[config.mk]
export PLATFORM = asap7
export DESIGN_NAME = pc_sequencer
export DESIGN_NICKNAME = d
export VERILOG_FILES = /design/src/rtl/pc_sequencer.sv
export SDC_FILE = /design/constraint.sdc
export NUM_CORES = 1
export LEC_CHECK = 0
export BUFFER_PORTS_ARGS = -buffer_cell BUFx3_ASAP7_75t_R
export CAP_MARGIN = 20
export CORE_ASPECT_RATIO = 1.4
export CORE_MARGIN = 2.5
export CORE_UTILIZATION = 45
export CORNER = WC
export DETAILED_ROUTE_END_ITERATION = 7
export PLACE_DENSITY = 0.69
export SETUP_SLACK_MARGIN = 5.0
export SYNTH_ARGS = -nofsm -noshare
export SYNTH_HDL_FRONTEND = slang
export SYNTH_SLANG_ARGS = --single-unit
[constraint.sdc]
# times in ps, capacitances in fF
create_clock -name clk -period 1172 [get_ports clk]
set_clock_uncertainty 10 [all_clocks]
set_input_delay 117.2 -clock clk [delete_from_list [all_inputs] [get_ports clk]]
set_output_delay 117.2 -clock clk [all_outputs]
set_load 2 [all_outputs]
[src/rtl/pc_sequencer.sv]
// rtl/pc_sequencer.sv - PC sequencer with priority redirect mux and optional return-address stack (macro PC_SEQUENCER_RAS_EN)
module pc_sequencer #(
   parameter int              XLEN      = 32,
   parameter logic [XLEN-1:0] RESET_VEC = 32'h0000_3000,
   parameter int              RAS_DEPTH = 4
) (
   input  logic            clk,
   input  logic            rst,
   input  logic            stall,
   input  logic            br_take,
   input  logic [15:0]     br_offset,
   input  logic            j_take,
   input  logic [25:0]     j_addr,
   input  logic            jr_take,
   input  logic [XLEN-1:0] jr_target,
   input  logic            call,
   input  logic            ret,
   output logic [XLEN-1:0] pc,
   output logic [XLEN-1:0] pc_plus4,
   output logic            redirect,
   output logic [XLEN-1:0] ras_top,
   output logic            ras_empty,
   output logic            ras_full
);

   logic [XLEN-1:0] brTgt;
   logic [XLEN-1:0] jTgt;
   logic [XLEN-1:0] nextPc;
   logic            anyTake;
   logic            accept;

   assign pc_plus4 = pc + XLEN'(4);
   assign brTgt    = pc_plus4 + ({{(XLEN-16){br_offset[15]}}, br_offset} << 2);
   assign jTgt     = {pc_plus4[XLEN-1:28], j_addr, 2'b00};
   assign anyTake  = jr_take | j_take | br_take;
   // A redirect always wins over stall; otherwise stall freezes the whole sequencer.
   assign accept   = anyTake | ~stall;

   // Next-PC priority mux: register jump, region jump, branch, then fall-through.
   always_comb begin
      nextPc = pc_plus4;
      if (jr_take)
         nextPc = jr_target;
      else if (j_take)
         nextPc = jTgt;
      else if (br_take)
         nextPc = brTgt;
   end

   // PC and redirect flag registers; redirect marks the cycle after any taken transfer.
   always_ff @(posedge clk or posedge rst) begin
      if (rst) begin
         pc       <= RESET_VEC;
         redirect <= 1'b0;
      end else begin
         if (accept)
            pc <= nextPc;
         redirect <= anyTake;
      end
   end

`ifdef PC_SEQUENCER_RAS_EN
   localparam int             SPW      = (RAS_DEPTH > 1) ? $clog2(RAS_DEPTH) : 1;
   localparam logic [SPW-1:0] SP_ONE   = SPW'(1);
   localparam logic [SPW:0]   CNT_ONE  = (SPW+1)'(1);
   localparam logic [SPW:0]   CNT_MAX  = (SPW+1)'(RAS_DEPTH);

   logic [XLEN-1:0] rasMem [RAS_DEPTH];
   logic [SPW-1:0]  rasSp;
   logic [SPW:0]    rasCnt;
   logic [SPW-1:0]  topIdx;
   logic [SPW-1:0]  wrIdx;
   logic            callOk;
   logic            retOk;
   logic            replaceTop;

   assign callOk     = call & accept;
   assign retOk      = ret & accept;
   assign topIdx     = rasSp - SP_ONE;
   assign ras_empty  = (rasCnt == '0);
   assign ras_full   = (rasCnt == CNT_MAX);
   assign replaceTop = callOk & retOk & ~ras_empty;
   // The write slot is the free slot above top; once full it is the oldest entry, giving circular overwrite.
   assign wrIdx      = replaceTop ? topIdx : rasSp;
   assign ras_top    = ras_empty ? '0 : rasMem[topIdx];

   // Stack pointer and occupancy; sp points at the next free slot.
   always_ff @(posedge clk or posedge rst) begin
      if (rst) begin
         rasSp  <= '0;
         rasCnt <= '0;
      end else if (replaceTop) begin
         rasSp  <= rasSp;
      end else if (callOk) begin
         rasSp <= rasSp + SP_ONE;
         if (!ras_full)
            rasCnt <= rasCnt + CNT_ONE;
      end else if (retOk && !ras_empty) begin
         rasSp  <= rasSp - SP_ONE;
         rasCnt <= rasCnt - CNT_ONE;
      end
   end

   // Entry storage is not reset; writes are blocked while rst is high so a reset drops the push.
   always_ff @(posedge clk) begin
      if (!rst && callOk)
         rasMem[wrIdx] <= pc_plus4;
   end
`else
   logic unusedRas;

   assign unusedRas = call ^ ret;
   assign ras_top   = '0;
   assign ras_empty = 1'b1;
   assign ras_full  = 1'b0;
`endif

endmodule

==> out/metrics.cfg, run 1 <==
[floorplanning]
fp-row-count=59
core_area_um2=184.1
die_h_um=21.27
die_area_um2=353.4
start_util=0.4621
die_w_um=16.62
ios=181

[final_layout]
diodes=0
fin_util=0.5360
layout.nets=966
area_growth_pct=16.01
fin_cells=1001
final_area_um2=98.68
fillers=1156
drive_gt1_frac=0.4213

[pwr]
p_per_area_nw_per_um2=1679
p_sw_uw=69.88
power.internal_uw=94.80
p_leak_uw=0.9662
p_comb_frac=0.659
clockPowerShare=0.141
power_switching_share=0.4219
seq_power_share=0.200
ir_worst_vdd_v=0.0004815

[sta]
tightest_slew_ps=208.5
fin_crit_sh=0.8031
tns_ps=0
max_freq_mhz=1062
setup_viol_count_final=0
whs_ps=34.02
hold_viol_final=0
rsz0062_at_grt=no
min_period_ps=941.3
slew_headroom=0.3485
slew_violations=0

[drt]
num_vias=7554
drt_iter0_drc=193
wl_um=2703
routedLengthm2_um=881
drcViolationCount=0
viasPerCell=7.546
wl_per_cell_um=2.700
wl_m4_um=327
dr_wl_m3_um=1324
antenna_left=0
drt-pass1-iter-count=4

[critical_path]
worst-path-max-fanout=12
cp-start-kind=flip-flop
end_kind=flip-flop
worstPathRequired_ps=1244
cp.arrival_ps=1013
critPathKind=reg -> reg

[clock_network]
htreeDepth=2
ctsHoldBuffers=0
cts_setup_buffers=0
cts_root_buffer=BUFx4
clkLatencyLatePin_ps=86
cts-resized-gates=0
path_clk_slew_ps=37
cts.path.max_buffers=2
numCtsBuffers=5
tritoncts=built
cts_sinks=33

[min_path]
holdCritPathClass=in -> async

[synth]
async_flop_share=1.000
synthTopCellsByArea=DFFASRHQNx1 15%, XNOR2x2 11%, AO21x1 8.7%
yosys_register_bits=33
synth_ff_type=DFFASRHQNx1
syn_area_um2=85.06
yosysTopAreaCellShare=0.1471
ys_top_cells_by_count=85 x AO21x1, 80 x BUFx2, 68 x INVx1
ys_warn_count=1
syn_inst=748
yosysMostFrequentCell=AO21x1
synth-seq-area-share=0.1471
syn_area_per_cell_um2=0.1137
synth_cell_type_count=46
synth_top_area_cell=DFFASRHQNx1

[placement]
numPortBuffers=144
placed_area_um2=97.69
place_inst=993
dp_hpwl_um=2171
place.gp.congestion=0.5941

[global_route]
grt_max_degree=36
overflow=0
track_usage=0.08875
grt_pass1_wl_um=3991
grt_pass1_vias=6996

[flow_run]
cap_violations=0

[status]
outcome=finished clean

[cell usage in the layout (no fill, tap or decap), types with 28 or more instances in the layout]
master and instances:
NAND2x1 37, TIEHIx1 34, AND3x1 28, AND2x2 35, XNOR2x2 56, OA211x2 28, BUFx3 144, INVx1 66
AO21x1 85, TIELOx1 33, DFFASRHQNx1 33, OA21x2 39, OR3x1 36
[sequential cells by signal (all words and copies together) (netlist names)]
name,count
pc,32
redirect,1
[worst paths after layout]
check	startpoint	endpoint	slack (ps)	cells past startpoint
worst max-delay path	pc[2]	pc[17]	231	14
worst min-delay path	rst	pc[1]	34	2
worst max register to register	pc[2]	pc[17]	231	14
worst min register to register	pc[28]	pc[28]	114	1
max in group asynchronous	rst	pc[18]	969	3
min in group clk	jr_target[0]	pc[0]	48	2
[worst max-delay path: stages (launching register included)]
cell	delay [ps]
DFFASRHQNx1	165
XOR2x2	80
INVx1	22
FAx1	76
FAx1	76
AO221x1	62
OA221x2	45
OR3x1	55
AO21x1	52
AO21x1	58
OAI21x1	46
XNOR2x2	65
AO21x1	34
OA211x2	57
AO21x1	35
[power groups by stage]
stage / Sequential, uW / Combinational [uW] / Clock (uW)
detailed placement: 33.7 / 109 / 0
CTS: 33.1 / 109 / 23.4
global route: 33.5 / 114 / 24.3
finish: 33.2 / 109 / 23.3
floorplan: 29.7 / 90.4 / 0
global placement: 33.7 / 109 / 0
[area by class of cell]
class,count,area [um2],area share
Multi-Input combinational cell,556,62.72,0.6356
Sequential cell,33,12.51,0.1268
Tie cell,67,2.931,0.02970
Clock buffer,8,0.9914,0.01005
Inverter,70,3.120,0.03162
Timing Repair Buffer,149,12.96,0.1314
Tap cell,118,3.441,0.03487
[through the flow]
step,worst slack [ps],power (uW)
6_report,230.7,165.7
5_1_grt,200.2,172.1
4_1_cts,235.9,165.9
3_5_place_dp,239.4,142.7
3_3_place_gp,243.9,142.3
2_1_floorplan,255.6,120.1
[cells by family (layout without fill, tap and decap cells)]
kind of cell | count (synthesis) | in the layout | synth area share
DFF | 33 | 33 | 0.1471
other | 2 | 67 | 0.001028
adders and majority gates | 8 | 8 | 0.01406
and+or+nand+nor | 247 | 247 | 0.2815
buffers and inverters | 157 | 227 | 0.1145
xor gates and xnor gates | 67 | 67 | 0.1267
AOI/OAI and AO/OA | 234 | 234 | 0.3152
[metal layers]
metal / up-vias / part of all wire / global-route usage
M1: 2821 / - / -
M4: 104 / 0.12 / 0.04156
M7: - / 0 / 0
M6: 0 / 0 / 0
M3: 530 / 0.49 / 0.1872
M2: 4099 / 0.33 / 0.1655
M5: 0 / 0.063 / 0.03703
No activity file was read; power rests on OpenSTA's default activity.
==> run 2: changes to the inputs <==
- PLACE_DENSITY: 0.69 -> 0.72
- clock period: 1172 -> 780 ps (I/O delays scaled with it)
==> run 2 against run 1 <==
The run now ends with setup timing unresolved. Final cell count up 9.1%. Critical endpoint is now pc[23]. Sequential share of layout area down 0.90 points. Power up 58%. Highest routed layer unchanged. Combinational power up 71%. Worst setup slack worse by 240 ps. Count of clock-buffer cells in the layout down 1. Die area unchanged.
==> out/metrics.cfg, run 2 (synthesis results as in run 1) <==
[pwr]
ir_worst_vdd_v=0.0007998  ; +66%
p_per_area_nw_per_um2=2459  ; +46%
p_total_uw=261.1  ; +58%
p_leak_uw=1.101  ; +14%

[critical_path]
end_kind=flip-flop
r2r_end=pc[23]
reg2reg_slack_ps=-12  ; -243 ps
cp.arrival_ps=841  ; -172 ps
reg2reg_from=pc[3]
critPathKind=reg -> reg
worst-path-max-fanout=5  ; -7
worst_r2r_path_depth=12  ; -2
cp-start-kind=flip-flop
worstPathRequired_ps=828  ; -416 ps

[placement]
placed_area_um2=103.3  ; +5.7%
place.gp.congestion=0.6072  ; +2.2%
dp_slack_ps=-14.58  ; -254.0 ps
dp_hpwl_um=2265  ; +4.3%
numPortBuffers=144  ; unchanged

[sta]
slew_headroom=0.2842  ; -0.06430
min_period_ps=792.5  ; -148.8 ps
rsz0062_at_grt=yes
setup_slack_ps=-12.48  ; -243.2 ps
tightest_slew_ps=229.0  ; +20.58 ps
fin_crit_sh=1.016  ; +0.2129
max_freq_mhz=1262  ; +19%
hold_viol_final=0  ; unchanged
setup_viol_count_final=7  ; +7
slew_violations=0  ; unchanged

[floorplanning]
die_h_um=21.27  ; unchanged
core_area_um2=184.1  ; unchanged
fp-row-count=59  ; unchanged
die_w_um=16.62  ; unchanged
ios=181  ; unchanged
die_area_um2=353.4  ; unchanged
start_util=0.4621  ; unchanged

[drt]
drt-pass1-iter-count=4  ; unchanged
wl_per_cell_um=2.562  ; -5.1%
wl_m4_um=344  ; +5.2%
top_layer=M5
num_vias=8042  ; +6.5%
drt_iter0_drc=232  ; +20%
dr_wl_m3_um=1398  ; +5.6%
antenna_left=0  ; unchanged
wl_um=2798  ; +3.5%
routedLengthm2_um=889  ; +0.91%
viasPerCell=7.364  ; -2.4%
drcViolationCount=0  ; unchanged

[clock_network]
cts.path.max_buffers=2  ; unchanged
htreeDepth=2  ; unchanged
ctsHoldBuffers=0  ; unchanged
numCtsBuffers=5  ; unchanged
path_clk_slew_ps=37  ; about the same
tritoncts=built
cts_sinks=33  ; unchanged
clkLatencyLatePin_ps=85  ; about the same
cts_root_buffer=BUFx4

[min_path]
holdCritPathClass=in -> async

[final_layout]
largest_reg_flops=32  ; unchanged
top_regs=pc: 32 flops, redirect: 1 flops
top_register=pc
drive_gt1_frac=0.4877  ; +0.06639
layout_commonest_cell=BUFx3
fin_util=0.5770  ; +0.04095
diodes=0  ; unchanged
layout.nets=1057  ; +9.4%
most-common-layout-cells=160 x BUFx3, 82 x AO21x1, 75 x BUFx2, 63 x INVx1, 56 x XNOR2x2
area_growth_pct=24.87
final_area_um2=106.2  ; +7.6%

[global_route]
grt_pass1_vias=7383  ; +5.5%
grt_pass1_wl_um=4098  ; +2.7%
overflow=0  ; unchanged
grt_max_degree=36  ; unchanged
track_usage=0.09109  ; +0.002337

[flow_run]
cap_violations=0  ; unchanged

[status]
outcome=finished with violations
violations=setup timing

run 2: changes by cell type in the layout (fill, tap and decap cells not counted), sizes merged:
cell / before / now
BUF: 157 / 247
INV: 70 / 71
run 2: metal layers:
| layer | GRT usage | vias to the layer above |
|---|---|---|
| M7 | 0 | - |
| M6 | 0 | 0 |
| M5 | 0.03601 | 0 |
| M4 | 0.04189 | 115 |
| M3 | 0.1938 | 608 |
| M2 | 0.1703 | 4314 |
| M1 | - | 3005 |
run 2: per-stage QoR:
stage                     TNS [ps]  std cells  hold WS (ps)
final                       -50.60       1092         7.660
after global routing        -273.4       1092         6.190
after CTS                   -9.441       1080         9.325
after detailed placement    -73.42       1066         106.4
after global placement      -50.25       1066         106.0
after floorplan             -789.1        813         78.29
run 2: area by class of cell:
type	count	area (um2)
Sequential cell	33	12.51
Tie cell	67	2.931
Fill cell	1081	77.87
Clock inverter	1	0.07290
Tap cell	118	3.441
Clock buffer	7	0.7582
Inverter	70	3.178
Multi-Input combinational cell	556	63.06
Timing Repair Buffer	240	20.27
run 2: worst max-delay path by stage:
stage	startpoint	end	slack (ps)	cells after the start
global route	pc[2]	pc[31]	-27	15
detailed placement	pc[2]	pc[28]	-15	17
floorplan	pc[2]	pc[15]	-99	16
finish	pc[3]	pc[23]	-12	12
global placement	pc[2]	pc[31]	-12	13
CTS	pc[2]	pc[31]	-4	15
run 2: worst max-delay path, cell delays in order, from the launching register on:
cell and delay, ps:
DFFASRHQNx1 111, OR5x1 102, OR3x2 85, BUFx6f 39, OA21x2 40, OR3x1 46
AO21x1 39, OR4x1 60, OA211x2 66, OA21x2 46, XNOR2x2 42, AND2x2 27
OA222x2 47
run 2: report_power, final:
group	total, uW	internal, uW	switching [uW]
logic	186	97.0	88.4
clock network	30.1	13.8	16.3
registers	44.6	39.6	4.95
total	261	150	110
run 2: timing repair:
| item | CTS | global route |
|---|---|---|
| pin swaps | 10 | 24 |
| setup endpoints to repair | 18 | 25 |
| gates resized for setup | 11 | 15 |
| setup buffers | 6 | 12 |
==> run 3: changes to the inputs <==
- CORE_UTILIZATION: 45 -> 50
- PLACE_DENSITY: 0.72 -> 0.78
==> run 3 against run 2 <==
The run still ends with setup timing unresolved. Register-to-register slack worse by 5 ps. Via count rose by 1.2%. Non-clock buffer count is 8 higher. Design area up 0.78%. Final cell count up 0.18%. Sequential power increased by 0.9%. Combinational power about the same. First-iteration DRC count is 16% lower. Worst setup slack worse by 4.6 ps. Global-route usage up 0.28 points. Clock power down 2%. Worst hold slack improved by 2.6 ps. Critical path type unchanged.
==> out/metrics.cfg, run 3 (synthesis results as in run 1) <==
[status]
outcome=finished with violations
violations=setup timing

[pwr]
p_comb_frac=0.717  ; +0.003
seq_power_share=0.171  ; about the same
clockPowerShare=0.112  ; -0.003
power.internal_uw=152.4  ; +1.3%
p_per_area_nw_per_um2=2458  ; about the same
p_leak_uw=1.125  ; +2.2%
p_sw_uw=109.5  ; about the same
power_switching_share=0.4164  ; -0.003387
ir_worst_vdd_v=0.001191  ; +49%

[critical_path]
reg2reg_slack_ps=-17  ; -5 ps
cp.arrival_ps=844  ; +4 ps
cp_cell_sequence=XOR2x2 -> INVx2 -> FAx1 -> BUFx3 -> NOR2x1 -> OA31x2 -> MAJx2 -> MAJx2 -> AO211x2 -> AO21x2 -> AO21x2 -> OR4x1 -> OA21x2 -> XNOR2x2 -> AO221x1
crit_buf_inv=2  ; +1
worstPathRequired_ps=827  ; about the same
r2r_end=pc[24]
end_kind=flip-flop
reg2reg_from=pc[2]
crit_slowest_cell=DFFASRHQNx1
cp-start-kind=flip-flop
worst-path-max-fanout=4  ; -1
max_stage_delay_ps=117  ; +6 ps
worst_r2r_path_depth=15  ; +3
critPathKind=reg -> reg
critPathTopFamily=compound AO/OA/AOI/OAI gates

[drt]
drt-pass1-iter-count=4  ; unchanged
wl_per_cell_um=2.476  ; -3.4%
viasPerCell=7.442  ; +1.1%
drt_iter0_drc=195  ; -16%
drcViolationCount=0  ; unchanged
wl_um=2709  ; -3.2%
num_vias=8142  ; +1.2%
antenna_left=0  ; unchanged

[sta]
rsz0062_at_grt=yes
slew_headroom=0.3603  ; +0.07607
setup_slack_ps=-17.10  ; -4.625 ps
hold_viol_final=0  ; unchanged
max_freq_mhz=1255  ; -0.58%
slew_violations=0  ; unchanged
min_period_ps=797.1  ; +4.625 ps
setup_viol_count_final=14  ; +7
tightest_slew_ps=204.7  ; -24.34 ps
fin_crit_sh=1.022  ; +0.005929

[final_layout]
top_register=pc
diodes=0  ; unchanged
drive_gt1_frac=0.4919  ; +0.004174
top_regs=pc: 32 flops, redirect: 1 flops
layout_commonest_cell=BUFx3
layout.nets=1065  ; +0.76%
area_growth_pct=25.85
final_area_um2=107.0  ; +0.78%
most-common-layout-cells=164 x BUFx3, 82 x AO21x1, 78 x BUFx2, 64 x INVx1, 56 x XNOR2x2
largest_reg_flops=32  ; unchanged

[clock_network]
clkLatencyLatePin_ps=83  ; -2 ps
cts_root_buffer=BUFx4
htreeDepth=2  ; unchanged
ctsHoldBuffers=0  ; unchanged
cts_sinks=33  ; unchanged
path_clk_slew_ps=38  ; +2 ps
tritoncts=built
numCtsBuffers=5  ; unchanged
cts.path.max_buffers=2  ; unchanged

[global_route]
busiest_layer=M3
use_m4=0.04248  ; +0.0005900
grt_max_degree=36  ; unchanged
grt_pass1_wl_um=3978  ; -2.9%
grt_pass1_vias=7375  ; -0.11%
overflow=0  ; unchanged
grt.m3_usage=0.2030  ; +0.009215
use_m2=0.1709  ; +0.0006823
track_usage=0.09388  ; +0.002791

[floorplanning]
start_util=0.5132  ; +0.05113
ios=181  ; unchanged
core_area_um2=165.7  ; -10%
die_w_um=16.02  ; -3.6%
die_area_um2=327.4  ; -7.4%
die_h_um=20.43  ; -3.9%
fp-row-count=56  ; -5.1%

[min_path]
min_to=pc[1]
hold_depth=2
worstHoldStart=jr_target[1]
holdCritPathClass=in -> reg

[placement]
placed_area_um2=103.5  ; +0.17%
place.gp.congestion=0.5849  ; -3.7%
numPortBuffers=144  ; unchanged
dp_hpwl_um=2166  ; -4.4%
dp_slack_ps=-26.45  ; -11.87 ps

[flow_run]
cap_violations=0  ; unchanged

-- run 3: cell count changes in the layout (fill, tap and decap cells not counted), sizes merged --
cell / previous run / this run
BUF: 247 / 255
-- run 3: through the flow --
stage | util | total power, uW | instances | hold slack (ps) | setup TNS (ps)
after floorplan | - | 180.5 | 813 | 78.29 | -789.1
after global placement | 0.6243 | 225.5 | 1065 | 106.0 | -86.70
after detailed placement | 0.6243 | 226.6 | 1065 | 106.3 | -135.6
after CTS | 0.6407 | 259.4 | 1089 | 10.90 | -42.60
after global routing | 0.6458 | 272.3 | 1094 | 8.938 | -361.6
final | 0.6458 | 263.1 | 1094 | 10.26 | -98.51
-- run 3: how the worst max path moves through the flow --
stage / to / start / cells after the start
floorplan: pc[15] / pc[2] / 16
finish: pc[24] / pc[2] / 15
global placement: pc[28] / pc[2] / 15
global route: pc[31] / pc[2] / 15
detailed placement: pc[28] / pc[2] / 15
CTS: pc[28] / pc[2] / 15
-- run 3: worst reg2reg max path: stages, from the launching register on --
cell	delay [ps]
DFFASRHQNx1	117
XOR2x2	68
INVx2	16
FAx1	55
BUFx3	49
NOR2x1	19
OA31x2	38
MAJx2	44
MAJx2	49
AO211x2	45
AO21x2	45
AO21x2	45
OR4x1	64
OA21x2	32
XNOR2x2	43
AO221x1	36
-- run 3: repair_timing --
action / CTS / global route
pin swaps: 24 / 24
setup endpoints to repair: 22 / 26
resized for setup: 15 / 15
cloned: 1 / 0
setup buffers: 15 / 5
-- run 3: area by class of cell --
cell class / count / area (um2)
clock buffer: 7 / 0.7582
clock inverter: 1 / 0.07290
fill: 933 / 58.70
inverter: 70 / 3.164
multi-input combinational: 556 / 63.25
sequential: 33 / 12.51
tap: 112 / 3.266
tie: 67 / 2.931
timing repair buffer: 248 / 21.10
-- run 3: layer usage --
metal	up-vias	wire, um
M5	0	196
M4	126	339
M3	650	1348
M2	4348	825
M6	0	0
M1	3018	-
M7	-	0
-- run 3: power by group through the flow --
stage	combinational, uW	clock (uW)	sequential (uW)
2_1_floorplan	136	0	44.7
3_3_place_gp	180	0	45.7
3_5_place_dp	181	0	45.8
4_1_cts	185	29.4	45.0
5_1_grt	196	30.6	45.3
6_report	189	29.4	45.0
